===== config.mk =====
export PLATFORM = asap7
export DESIGN_NAME = tag_freelist_mp
export DESIGN_NICKNAME = d
export VERILOG_FILES = /design/src/rtl/tag_freelist_pkg.sv /design/src/rtl/tag_freelist_compact.sv /design/src/rtl/tag_freelist_mp.sv
export SDC_FILE = /design/constraint.sdc
export NUM_CORES = 1
export LEC_CHECK = 0
export ABC_CLOCK_PERIOD_IN_PS = 1386
export BUFFER_PORTS_ARGS = -buffer_cell BUFx4_ASAP7_75t_R
export CAP_MARGIN = 25
export CORE_UTILIZATION = 69
export CORNER = TC
export CTS_CLUSTER_SIZE = 12
export DETAILED_ROUTE_END_ITERATION = 8
export PLACE_DENSITY = 0.92
export SETUP_SLACK_MARGIN = 2.0
export SLEW_MARGIN = 20
export SYNTH_ARGS = -nofsm -noshare
export SYNTH_HDL_FRONTEND = slang
export SYNTH_SLANG_ARGS = --single-unit
export TNS_END_PERCENT = 1

===== constraint.sdc =====
# times in ps, capacitances in fF
create_clock -name clk -period 1386 [get_ports clk]
set_input_delay 415.8 -clock clk [delete_from_list [all_inputs] [get_ports clk]]
set_output_delay 415.8 -clock clk [all_outputs]
set_load 0.5 [all_outputs]

===== src/rtl/tag_freelist_pkg.sv =====
`default_nettype none
// ============================================================================
// Module      : tag_freelist_pkg
// Description : Shared constants, types and helper functions for the
//               multi-port rename-tag free list.
// Revision    : 1.0 - initial release
// ============================================================================
package tag_freelist_pkg;

  localparam int TAG_W_DEF       = 6;
  localparam int NUM_TAGS_DEF    = 64;
  localparam int ALLOC_PORTS_DEF = 2;
  localparam int REL_PORTS_DEF   = 2;

  // Widest port vector the helpers accept, and the width of a per-port
  // write offset / count (0..MAX_PORTS).
  localparam int MAX_PORTS = 4;
  localparam int OFF_W     = 3;

  typedef logic [TAG_W_DEF-1:0] tag_t;
  typedef logic [MAX_PORTS-1:0] port_vec_t;

  // (ptr + inc) mod n using subtraction, so n need not be a power of two.
  // ptr < n and inc <= MAX_PORTS, so a few conditional subtractions suffice.
  function automatic int unsigned wrap_add(input int unsigned ptr,
                                           input int unsigned inc,
                                           input int unsigned n);
    int unsigned s;
    s = ptr + inc;
    for (int k = 0; k <= MAX_PORTS; k++) begin
      if (s >= n) s = s - n;
    end
    return s;
  endfunction

  // Number of consecutive ones starting at bit 0.
  function automatic int unsigned leading_ones(input port_vec_t vec);
    int unsigned c;
    logic        run;
    c   = 0;
    run = 1'b1;
    for (int i = 0; i < MAX_PORTS; i++) begin
      run = run & vec[i];
      if (run) c = c + 1;
    end
    return c;
  endfunction

  // Number of set bits.
  function automatic int unsigned popcount(input port_vec_t vec);
    int unsigned c;
    c = 0;
    for (int i = 0; i < MAX_PORTS; i++) begin
      if (vec[i]) c = c + 1;
    end
    return c;
  endfunction

endpackage
`default_nettype wire


===== src/rtl/tag_freelist_compact.sv =====
`default_nettype none
// ============================================================================
// Module      : tag_freelist_compact
// Description : Compacts the accepted release ports into consecutive write
//               offsets (in port order) and reports the accepted count.
// Revision    : 1.0 - initial release
// ============================================================================
module tag_freelist_compact
  import tag_freelist_pkg::*;
#(
  parameter int REL_PORTS = REL_PORTS_DEF
) (
  input  logic [REL_PORTS-1:0]       rel_vld,
  input  logic [REL_PORTS-1:0]       accept_mask,
  output logic [REL_PORTS*OFF_W-1:0] wr_off,
  output logic [OFF_W-1:0]           rel_count
);

  logic [REL_PORTS-1:0] keep;
  logic [OFF_W-1:0]     run_cnt;

  assign keep = rel_vld & accept_mask;

  // Running sum: each kept port writes at the number of kept ports below it.
  always_comb begin
    wr_off  = '0;
    run_cnt = '0;
    for (int k = 0; k < REL_PORTS; k++) begin
      wr_off[k*OFF_W +: OFF_W] = run_cnt;
      run_cnt = run_cnt + OFF_W'(keep[k]);
    end
    rel_count = run_cnt;
  end

endmodule
`default_nettype wire


===== src/rtl/tag_freelist_mp.sv =====
`default_nettype none
// ============================================================================
// Module      : tag_freelist_mp
// Description : Multi-port free list of rename tags held in a circular
//               buffer. Up to ALLOC_PORTS show-ahead allocations and up to
//               REL_PORTS releases per cycle, count-based status and sticky
//               error flags. Define TAG_FREELIST_DUPCHK_EN to add a free
//               bitmap that filters duplicate / out-of-range releases.
// Revision    : 1.0 - initial release
// ============================================================================
module tag_freelist_mp
  import tag_freelist_pkg::*;
#(
  parameter int TAG_W       = TAG_W_DEF,
  parameter int NUM_TAGS    = NUM_TAGS_DEF,
  parameter int ALLOC_PORTS = ALLOC_PORTS_DEF,
  parameter int REL_PORTS   = REL_PORTS_DEF
) (
  input  logic                           clk,
  input  logic                           rst,
  input  logic [ALLOC_PORTS-1:0]         alloc_req,
  output logic [ALLOC_PORTS-1:0]         alloc_vld,
  output logic [ALLOC_PORTS*TAG_W-1:0]   alloc_tag,
  input  logic [REL_PORTS-1:0]           rel_vld,
  input  logic [REL_PORTS*TAG_W-1:0]     rel_tag,
  output logic [$clog2(NUM_TAGS+1)-1:0]  free_count,
  output logic                           fifo_empty,
  output logic                           fifo_full,
  output logic                           err_order,
  output logic                           err_ovf,
  output logic                           err_dup
);

  localparam int PTR_W = $clog2(NUM_TAGS);
  localparam int CNT_W = $clog2(NUM_TAGS + 1);

  logic [TAG_W-1:0]           storage_q [NUM_TAGS];
  logic [TAG_W-1:0]           storage_d [NUM_TAGS];
  logic [PTR_W-1:0]           rd_ptr_q, rd_ptr_d;
  logic [PTR_W-1:0]           wr_ptr_q, wr_ptr_d;
  logic [CNT_W-1:0]           free_count_q, free_count_d;
  logic                       full_q, full_d;
  logic                       empty_q, empty_d;
  logic                       err_order_q, err_order_d;
  logic                       err_ovf_q, err_ovf_d;

  logic [OFF_W-1:0]           grant_cnt;
  logic [REL_PORTS-1:0]       rel_mask;
  logic [REL_PORTS*OFF_W-1:0] rel_off;
  logic [OFF_W-1:0]           rel_cnt_raw;
  logic [REL_PORTS-1:0]       rel_accept;
  logic [CNT_W-1:0]           room;
  logic [CNT_W-1:0]           acc_cnt;

  // Show-ahead offer: driven from registered state only, never alloc_req.
  always_comb begin
    alloc_vld = '0;
    alloc_tag = '0;
    for (int i = 0; i < ALLOC_PORTS; i++) begin
      alloc_vld[i] = (32'(free_count_q) > unsigned'(i));
      alloc_tag[i*TAG_W +: TAG_W] =
        storage_q[PTR_W'(wrap_add(32'(rd_ptr_q), unsigned'(i), NUM_TAGS))];
    end
  end

  // Grant the contiguous prefix of requests that have a tag on offer; any
  // request above the first zero of alloc_req is a protocol error.
  always_comb begin
    grant_cnt   = OFF_W'(leading_ones(port_vec_t'(alloc_req & alloc_vld)));
    err_order_d = err_order_q |
                  (popcount(port_vec_t'(alloc_req)) !=
                   leading_ones(port_vec_t'(alloc_req)));
  end

`ifdef TAG_FREELIST_DUPCHK_EN
  logic [NUM_TAGS-1:0] free_q, free_d;
  logic                err_dup_q, err_dup_d;
  logic [TAG_W-1:0]    chk_tag;

  // Reject releases of already-free, out-of-range, or same-cycle repeated
  // tags (the earlier port keeps the tag) before they reach compaction.
  always_comb begin
    rel_mask = '1;
    chk_tag  = '0;
    for (int k = 0; k < REL_PORTS; k++) begin
      chk_tag = rel_tag[k*TAG_W +: TAG_W];
      if (32'(chk_tag) >= NUM_TAGS) begin
        rel_mask[k] = 1'b0;
      end else if (free_q[PTR_W'(chk_tag)]) begin
        rel_mask[k] = 1'b0;
      end
      for (int j = 0; j < k; j++) begin
        if (rel_vld[j] && (rel_tag[j*TAG_W +: TAG_W] == chk_tag)) begin
          rel_mask[k] = 1'b0;
        end
      end
    end
    err_dup_d = err_dup_q | (|(rel_vld & ~rel_mask));
  end

  // Bitmap tracks which tags sit in the list: granted tags leave, accepted
  // releases return.
  always_comb begin
    free_d = free_q;
    for (int i = 0; i < ALLOC_PORTS; i++) begin
      if (unsigned'(i) < 32'(grant_cnt)) begin
        free_d[PTR_W'(alloc_tag[i*TAG_W +: TAG_W])] = 1'b0;
      end
    end
    for (int k = 0; k < REL_PORTS; k++) begin
      if (rel_accept[k]) begin
        free_d[PTR_W'(rel_tag[k*TAG_W +: TAG_W])] = 1'b1;
      end
    end
  end

  // Bitmap and duplicate-error registers.
  always_ff @(posedge clk) begin
    if (rst) begin
      free_q    <= '1;
      err_dup_q <= 1'b0;
    end else begin
      free_q    <= free_d;
      err_dup_q <= err_dup_d;
    end
  end

  assign err_dup = err_dup_q;
`else
  assign rel_mask = '1;
  assign err_dup  = 1'b0;
`endif

  tag_freelist_compact #(
    .REL_PORTS (REL_PORTS)
  ) u_compact (
    .rel_vld     (rel_vld),
    .accept_mask (rel_mask),
    .wr_off      (rel_off),
    .rel_count   (rel_cnt_raw)
  );

  // Releases fill only the slots not currently holding a free tag; the
  // highest-numbered excess releases are dropped.
  always_comb begin
    room       = CNT_W'(NUM_TAGS) - free_count_q;
    rel_accept = '0;
    for (int k = 0; k < REL_PORTS; k++) begin
      rel_accept[k] = rel_vld[k] & rel_mask[k] &
                      (32'(rel_off[k*OFF_W +: OFF_W]) < 32'(room));
    end
    acc_cnt   = (32'(rel_cnt_raw) > 32'(room)) ? room : CNT_W'(rel_cnt_raw);
    err_ovf_d = err_ovf_q | (32'(rel_cnt_raw) > 32'(room));
  end

  // Storage writes, pointer advance and registered status.
  always_comb begin
    storage_d = storage_q;
    for (int k = 0; k < REL_PORTS; k++) begin
      if (rel_accept[k]) begin
        storage_d[PTR_W'(wrap_add(32'(wr_ptr_q),
                                  32'(rel_off[k*OFF_W +: OFF_W]),
                                  NUM_TAGS))] = rel_tag[k*TAG_W +: TAG_W];
      end
    end
    rd_ptr_d     = PTR_W'(wrap_add(32'(rd_ptr_q), 32'(grant_cnt), NUM_TAGS));
    wr_ptr_d     = PTR_W'(wrap_add(32'(wr_ptr_q), 32'(acc_cnt), NUM_TAGS));
    free_count_d = free_count_q - CNT_W'(grant_cnt) + acc_cnt;
    full_d       = (free_count_d == CNT_W'(NUM_TAGS));
    empty_d      = (free_count_d == '0);
  end

  // State registers; reset reloads the identity tag set.
  always_ff @(posedge clk) begin
    if (rst) begin
      for (int i = 0; i < NUM_TAGS; i++) begin
        storage_q[i] <= TAG_W'(i);
      end
      rd_ptr_q     <= '0;
      wr_ptr_q     <= '0;
      free_count_q <= CNT_W'(NUM_TAGS);
      full_q       <= 1'b1;
      empty_q      <= 1'b0;
      err_order_q  <= 1'b0;
      err_ovf_q    <= 1'b0;
    end else begin
      storage_q    <= storage_d;
      rd_ptr_q     <= rd_ptr_d;
      wr_ptr_q     <= wr_ptr_d;
      free_count_q <= free_count_d;
      full_q       <= full_d;
      empty_q      <= empty_d;
      err_order_q  <= err_order_d;
      err_ovf_q    <= err_ovf_d;
    end
  end

  assign free_count = free_count_q;
  assign fifo_full  = full_q;
  assign fifo_empty = empty_q;
  assign err_order  = err_order_q;
  assign err_ovf    = err_ovf_q;

endmodule
`default_nettype wire


===== asap7_excerpts/config.mk =====
# Excerpt of asap7/config.mk
# A value set with ?= is a default, which the design's own settings replace.
export DONT_USE_CELLS          = *x1p*_ASAP7* *xp*_ASAP7*
export DONT_USE_CELLS          += SDF* ICG*
export PLACE_DENSITY ?= 0.60
export MIN_ROUTING_LAYER       ?= M2
export MIN_CLK_ROUTING_LAYER   ?= M4
export MAX_ROUTING_LAYER       ?= M7

===== asap7_excerpts/tech.lef =====
# Excerpt of asap7/lef/asap7_tech_1x_201209.lef
LAYER M2
  TYPE ROUTING ;
  DIRECTION HORIZONTAL ;
  WIDTH 0.018 ;
  PITCH 0.045 0.036 ;
END M2
LAYER M3
  TYPE ROUTING ;
  DIRECTION VERTICAL ;
  PITCH 0.036 ;
  WIDTH 0.018 ;
END M3
LAYER M4
  TYPE ROUTING ;
  DIRECTION HORIZONTAL ;
  PITCH 0.048 ;
  WIDTH 0.024 ;
END M4
LAYER M5
  TYPE ROUTING ;
  DIRECTION VERTICAL ;
  PITCH 0.048 ;
  WIDTH 0.024 ;
END M5
LAYER M6
  TYPE ROUTING ;
  DIRECTION HORIZONTAL ;
  PITCH 0.064 ;
  WIDTH 0.032 ;
END M6
LAYER M7
  TYPE ROUTING ;
  DIRECTION VERTICAL ;
  PITCH 0.064 ;
  WIDTH 0.032 ;
  TYPE ROUTING ;
  DIRECTION VERTICAL ;
END M7
# Excerpt of asap7/lef/asap7sc7p5t_28_R_1x_220121a.lef
SITE asap7sc7p5t
  CLASS CORE ;
  SIZE 0.054 BY 0.270 ;
END asap7sc7p5t

===== asap7_excerpts/setRC.tcl =====
# Excerpt of asap7/setRC.tcl
# Resistance in kohm and capacitance in fF, per um of wire. Final timing uses extracted values instead.
set_layer_rc -layer M2 -resistance 4.62311E-02 -capacitance 1.84542E-01
set_layer_rc -layer M3 -resistance 3.63251E-02 -capacitance 1.53955E-01
set_layer_rc -layer M4 -resistance 2.03083E-02 -capacitance 1.89434E-01
set_layer_rc -layer M5 -resistance 1.93005E-02 -capacitance 1.71593E-01
set_layer_rc -layer M6 -resistance 1.18619E-02 -capacitance 1.76146E-01
set_layer_rc -layer M7 -resistance 1.25311E-02 -capacitance 1.47030E-01
set_wire_rc -signal -resistance 3.23151E-02 -capacitance 1.73323E-01
set_wire_rc -clock -resistance 5.13971E-02 -capacitance 1.44549E-01

===== asap7_excerpts/cells.lib =====
/* An excerpt, not the whole library; the values are those that the flow read. It holds, for a
   selection of cell families, the type with the most instances after synthesis. It also covers part
   of the worst setup path after synthesis. Delay tables are given for some arcs of that path. Of an
   arc's conditions, only those that set its delay on the path are kept. Units and nominal
   conditions, the same in each file, are given once. Other cells, attributes and tables are
   omitted. */
/* asap7/lib/NLDM/asap7sc7p5t_AO_RVT_TT_nldm_211120.lib.gz */
library (asap7sc7p5t_AO_RVT_TT_nldm_211120) {
  delay_model : table_lookup;
  capacitive_load_unit (1,ff);
  leakage_power_unit : "1pW";
  time_unit : "1ps";
  voltage_unit : "1V";
  nom_temperature : 25;
  nom_voltage : 0.7;
  operating_conditions (PVT_0P7V_25C) {
    process : 1;
    temperature : 25;
    voltage : 0.7;
  }
  cell (AO21x1_ASAP7_75t_R) {
    area : 0.08748;
    leakage_power () {
      value : 121.333;
    }
    pin (Y) {
      direction : output;
      function : "(A1 * A2) + (B)";
    }
    pin (A1) {
      direction : input;
      capacitance : 0.556025;
    }
    pin (A2) {
      direction : input;
      capacitance : 0.57002;
    }
    pin (B) {
      direction : input;
      capacitance : 0.570737;
    }
  }
}
/* asap7/lib/NLDM/asap7sc7p5t_INVBUF_RVT_TT_nldm_220122.lib.gz */
library (asap7sc7p5t_INVBUF_RVT_TT_nldm_211120) {
  lu_table_template (delay_template_7x7_x1) {
    variable_1 : input_net_transition;
    variable_2 : total_output_net_capacitance;
  }
  cell (INVx1_ASAP7_75t_R) {
    area : 0.04374;
    pin (Y) {
      direction : output;
      function : "!A";
      timing () {
        related_pin : "A";
        timing_sense : negative_unate;
        timing_type : combinational;
        cell_rise (delay_template_7x7_x1) {
          index_1 ("5, 10, 20, 40, 80, 160, 320");
          index_2 ("0.72, 1.44, 2.88, 5.76, 11.52, 23.04, 46.08");
          values ( \
            "6.90715, 9.84125, 15.5755, 26.9756, 49.6911, 95.0852, 185.841", \
            "8.69936, 11.6159, 17.3129, 28.738, 51.4415, 96.774, 187.526", \
            "11.5932, 15.2686, 21.1646, 32.4575, 55.0418, 100.506, 191.151", \
            "15.6899, 20.6986, 28.2361, 39.9619, 62.513, 107.798, 198.791", \
            "21.0838, 28.1233, 38.7407, 54.3196, 77.9532, 123.03, 213.516", \
            "28.5652, 38.3047, 53.061, 74.7708, 106.1, 154.007, 243.749", \
            "38.8422, 52.0426, 72.259, 102.852, 146.785, 210.057, 305.864" \
          );
        }
      }
    }
    pin (A) {
      direction : input;
      capacitance : 0.619928;
    }
  }
}
/* asap7/lib/NLDM/asap7sc7p5t_OA_RVT_TT_nldm_211120.lib.gz */
library (asap7sc7p5t_OA_RVT_TT_nldm_211120) {
  cell (OA211x2_ASAP7_75t_R) {
    area : 0.11664;
    leakage_power () {
      value : 158.446;
    }
    pin (Y) {
      direction : output;
      function : "(A1 * B * C) + (A2 * B * C)";
    }
    pin (A1) {
      direction : input;
      capacitance : 0.488092;
    }
    pin (A2) {
      direction : input;
      capacitance : 0.516908;
    }
    pin (B) {
      direction : input;
      capacitance : 0.393812;
    }
    pin (C) {
      direction : input;
      capacitance : 0.404454;
    }
  }
}
/* asap7/lib/NLDM/asap7sc7p5t_SEQ_RVT_TT_nldm_220123.lib */
library (asap7sc7p5t_SEQ_RVT_TT_nldm_220123) {
  cell (DFFHQNx1_ASAP7_75t_R) {
    area : 0.2916;
    leakage_power () {
      value : 229.737;
    }
    pin (QN) {
      direction : output;
      function : "IQN";
    }
    pin (CLK) {
      direction : input;
      capacitance : 0.474736;
    }
    pin (D) {
      direction : input;
      capacitance : 0.558822;
    }
    ff (IQN,IQNN) {
      clocked_on : "CLK";
      next_state : "!D";
    }
  }
}
/* asap7/lib/NLDM/asap7sc7p5t_SIMPLE_RVT_TT_nldm_211120.lib.gz */
library (asap7sc7p5t_SIMPLE_RVT_TT_nldm_211120) {
  lu_table_template (delay_template_7x7_x1) {
    variable_1 : input_net_transition;
    variable_2 : total_output_net_capacitance;
  }
  cell (FAx1_ASAP7_75t_R) {
    area : 0.20412;
    pin (CON) {
      direction : output;
      function : "(!A * !B) + (!A * !CI) + (!B * !CI)";
      timing () {
        related_pin : "B";
        timing_sense : negative_unate;
        timing_type : combinational;
        when : "(!A * CI)";
        cell_rise (delay_template_7x7_x1) {
          index_1 ("5, 10, 20, 40, 80, 160, 320");
          index_2 ("0.72, 1.44, 2.88, 5.76, 11.52, 23.04, 46.08");
          values ( \
            "20.7294, 26.5292, 37.8687, 60.2859, 104.902, 193.974, 371.953", \
            "22.0323, 27.8644, 39.2851, 61.7625, 106.419, 195.523, 373.518", \
            "25.1712, 31.0582, 42.4856, 65.0766, 109.92, 198.8, 376.758", \
            "31.3969, 37.3889, 48.8179, 71.462, 115.987, 204.983, 383.017", \
            "40.8673, 48.7859, 62.1696, 84.9943, 129.449, 218.753, 396.811", \
            "53.9354, 64.2032, 82.0379, 110.416, 156.685, 245.6, 424.186", \
            "71.8345, 85.1595, 108.977, 146.849, 206.758, 299.772, 477.498" \
          );
        }
      }
    }
    pin (SN) {
      direction : output;
      function : "(A * B * !CI) + (A * !B * CI) + (!A * B * CI) + (!A * !B * !CI)";
    }
    pin (A) {
      direction : input;
      capacitance : 1.82696;
    }
    pin (B) {
      direction : input;
      capacitance : 1.99671;
    }
    pin (CI) {
      direction : input;
      capacitance : 1.49446;
    }
  }
  cell (NAND2x1_ASAP7_75t_R) {
    area : 0.08748;
    leakage_power () {
      value : 91.2355;
    }
    pin (Y) {
      direction : output;
      function : "(!A) + (!B)";
    }
    pin (A) {
      direction : input;
      capacitance : 0.990183;
    }
    pin (B) {
      direction : input;
      capacitance : 0.990331;
    }
  }
}

# Use of the excerpt's cells after synthesis
# synth_cells_by_type
cell_type,count,area_um2
DFFHQNx1,407,118.681
AO21x1,400,34.992
OA211x2,385,44.906
NAND2x1,359,31.405
INVx1,310,13.559
FAx1,4,0.816
types not in the excerpt (38),1743,179.130
total,3608,423.491

# Worst setup path after synthesis, arc by arc
# OpenSTA, ideal clock, no wires.
# synth_launch
kind,input-to-reg
input_arrival_ps,415.8
# synth_arcs
cell_type,arc,edges,input_slew_ps,load_fF,cell_delay_ps,t_out_ps
BUFx2,A to Y,fall to fall,0.0,7.57,28.1,443.9
OR2x2,A to Y,fall to fall,29.6,0.98,28.4,472.3
AOI22x1,B1 to Y,fall to rise,10.0,0.96,14.9,487.2
AOI211x1,C to Y,rise to fall,21.4,3.72,23.4,510.6
OR3x1,C to Y,fall to fall,58.7,2.62,46.0,556.6
INVx1,A to Y,fall to rise,25.2,1.49,16.9,573.5
FAx1,CI to CON,rise to fall,19.7,1.70,24.6,598.1
FAx1,CON to SN,fall to rise,36.5,0.62,20.1,618.2
INVx1,A to Y,rise to fall,35.2,2.00,19.2,637.4
FAx1,B to CON,fall to rise,21.5,1.74,33.9,671.3
INVx1,A to Y,rise to fall,50.8,1.49,19.7,691.0
FAx1,CI to CON,fall to rise,21.8,2.48,37.9,728.9
XNOR2x2,B to Y,rise to fall,64.2,0.84,44.0,772.9
XNOR2x2,B to Y,fall to rise,10.5,1.57,30.2,803.1
AND3x1,C to Y,rise to rise,13.1,0.57,24.0,827.1
AND4x1,D to Y,rise to rise,12.7,1.12,33.2,860.4
AND3x1,C to Y,rise to rise,18.1,0.56,24.9,885.3
# synth_path_end
arrival_ps,885.3
required_ps,1365.7
setup_slack_ps,480.4

==> impl_results.md <==
* Hold/Removal Path Class: register to register
* Crit path DAT at 687 ps
* Min Hold Slack at 66.5 ps
* Synth warn at 1
* First-pass GRT wire length at 18800 um
* Post-synth top area cell: DFFHQNx1
* Final hold violation count at 0
* Placed cell count at 3495
* Max Transition Viols Final at 0
* Core Area at 608 um2
* Dpl ws at 428 ps
* FMAX at 907 MHz
* Area added between synthesis and finish at 0.520%
* Gpl congestion at 0.699
* Peak VDD IR at 0.00109 V
* Initial Util at 69.7%
* Kind of start point of the critical path: register
* Rows at 91
* Req. time, crit path at 970 ps
* Die Y at 26.8 um
* Most used DFF post-synth: DFFHQNx1
* Post-synthesis cell type count at 44
* Post-cts resize count at 0
* Reg2Reg Setup Slack at 731 ps
* Synth cell count leaders: DFFHQNx1, AO21x1, OA211x2
* Share of the synthesized area in the top cell type at 28.0%
* Drt pass-1 iters at 5
* CTS Buf Count at 39
* N_diodes at 0
* Routed len/inst at 3.74 um
* Routed wl M4 at 3150 um
* Setup TNS Final at 0 ps
* Synth area leaders: DFFHQNx1, OA211x2, AO21x1
* Final core occ at 70.1%
* Worst-Skew Late Latency at 97 ps
* Max FO, Critical Path at 99
* Syn Nets at 3630
* CTS Buffer Depth at 3
* Final cycle utilization of the critical path at 79.6%
* Synth Cell Area at 423 um2
* # hold bufs at CTS at 0
* Die ar. at 717 um2
* Final WL at 13300 um
* Post-DP Area at 409 um2
* Clk pin slew, worst setup/hold paths at 13 ps
* Vias in the first global route at 31.6k
* Number of remaining DRC errors at 0
* H-Tree Depth at 2
* Final Cell Area at 426 um2
* Antenna Violating Nets Remaining at 0
* PortBufs at 42
* Status: completed
* Vias post-DR at 37.3k
* Via/cell ratio at 10.4
* Post-CTS Setup Inserts at 0
* Cell count after synthesis at 3608
* Least-Margin Pin Slew at 297 ps
* Share of cells above drive strength 1 at 25.9%
* Unrepaired setup endpoints after global routing: false
* Minimum clock period at 1103 ps
* Post-synthesis async set-or-reset flop share at 0%
* Sequential fraction of the synthesis area at 28.0%
* Top-count cell post-synth: DFFHQNx1
* Mean post-synth cell area at 0.117 um2
* Critical Path Sink Type: primary output
* Io pins at 44
* Design Power at 1.12 mW
* Drt first-iter violations at 1884
* CTS tree: built
* Wl on M2 at 3260 um
* M3 wire length at 5960 um
* Crit Path Class: register to primary output
* Max Cap Viol at 0
* Clock Skews at 10.4 ps
* LEAKAGE at 412 nW
* HPWL after DPL at 8560 um
* Sink Count at 407
* Power Dens Cells at 2640 mW/mm2
* Largest net degree at the start of global routing at 185
* CTS root buf: BUFx8
* Non-Filler Instances at 3566
* Total gr overflow at 0
* Final setup violating endpoints at 0
* # nets final at 3383
* Post-synthesis register bit count at 407
* Worst setup margin at 283 ps
* Gr usage total at 21.5%
* Die width at 26.8 um
* Slew HR at 7.34%
[critical path, cell delays in order, from the launching register on]
cell and delay [ps]:
DFFHQNx3 127, BUFx10 70, BUFx24 63, OA211x2 64
OR3x1 33, OA211x2 39, OA33x2 43, OA21x2 22
BUFx4 27
[flip-flops by register name, indices dropped and copies added (netlist names)]
register    flops
storage_q     384
free_count      7
rd_ptr_q        6
wr_ptr_q        6
err_order       1
err_ovf         1
fifo_empty      1
fifo_full       1
[area by class of cell]
type,count,area [um2]
tie cells,1,0.0437
well taps,182,5.31
fillers,2771,182
inverters,310,13.6
flip-flops and latches,407,119
multi-input cells,2530,264
clock buffers,64,14.1
repair buffers,72,9.46
[per-layer routing]
layer	part of all wire (%)	vias to the layer above	GRT usage [%]
M3	45	5346	41.0
M5	6.5	67	8.19
M2	24	18500	44.8
M7	0.045	-	0
M4	24	880	12.1
M1	-	12400	-
M6	0.55	4	0
[cell usage in the layout (no fill, tap or decap), drive strengths merged, types with 76 or more instances in the layout]
cell type and instances:
DFFHQN 407, AO21 400, OA211 385, NAND2 359, INV 310, OR3 243
AO221 222, NOR2 216, AND2 152, BUF 136, OAI21 86, AND3 85
OA21 76
[worst paths after layout]
check,from,cells past startpoint,to
worst max-delay path,rd_ptr_q[2],8,alloc_tag[3]
worst min-delay path,storage_q[1],2,storage_q[1]
worst max register to register,free_count[2],15,fifo_empty
worst min register to register,storage_q[1],2,storage_q[1]
[logic make-up (layout without fill, tap and decap cells)]
group	Yosys count	after routing	share of synthesized area, %
XOR/XNOR	27	27	1.03
other	1	1	0.0103
flip-flops	407	407	28.0
AO/OA/AOI/OAI	1348	1348	37.0
buffers and inverters	670	446	9.54
AND/OR/NAND/NOR	1151	1151	24.2
adder cells (fa/ha/maj)	4	4	0.193
[power by group]
group          internal, mW  switching [mW]  leakage [nW]
Sequential            0.373          0.0237          88.1
Clock                 0.205           0.142          21.2
Combinational         0.160           0.220           302
Note: power is estimated with default switching activity, not from simulation.
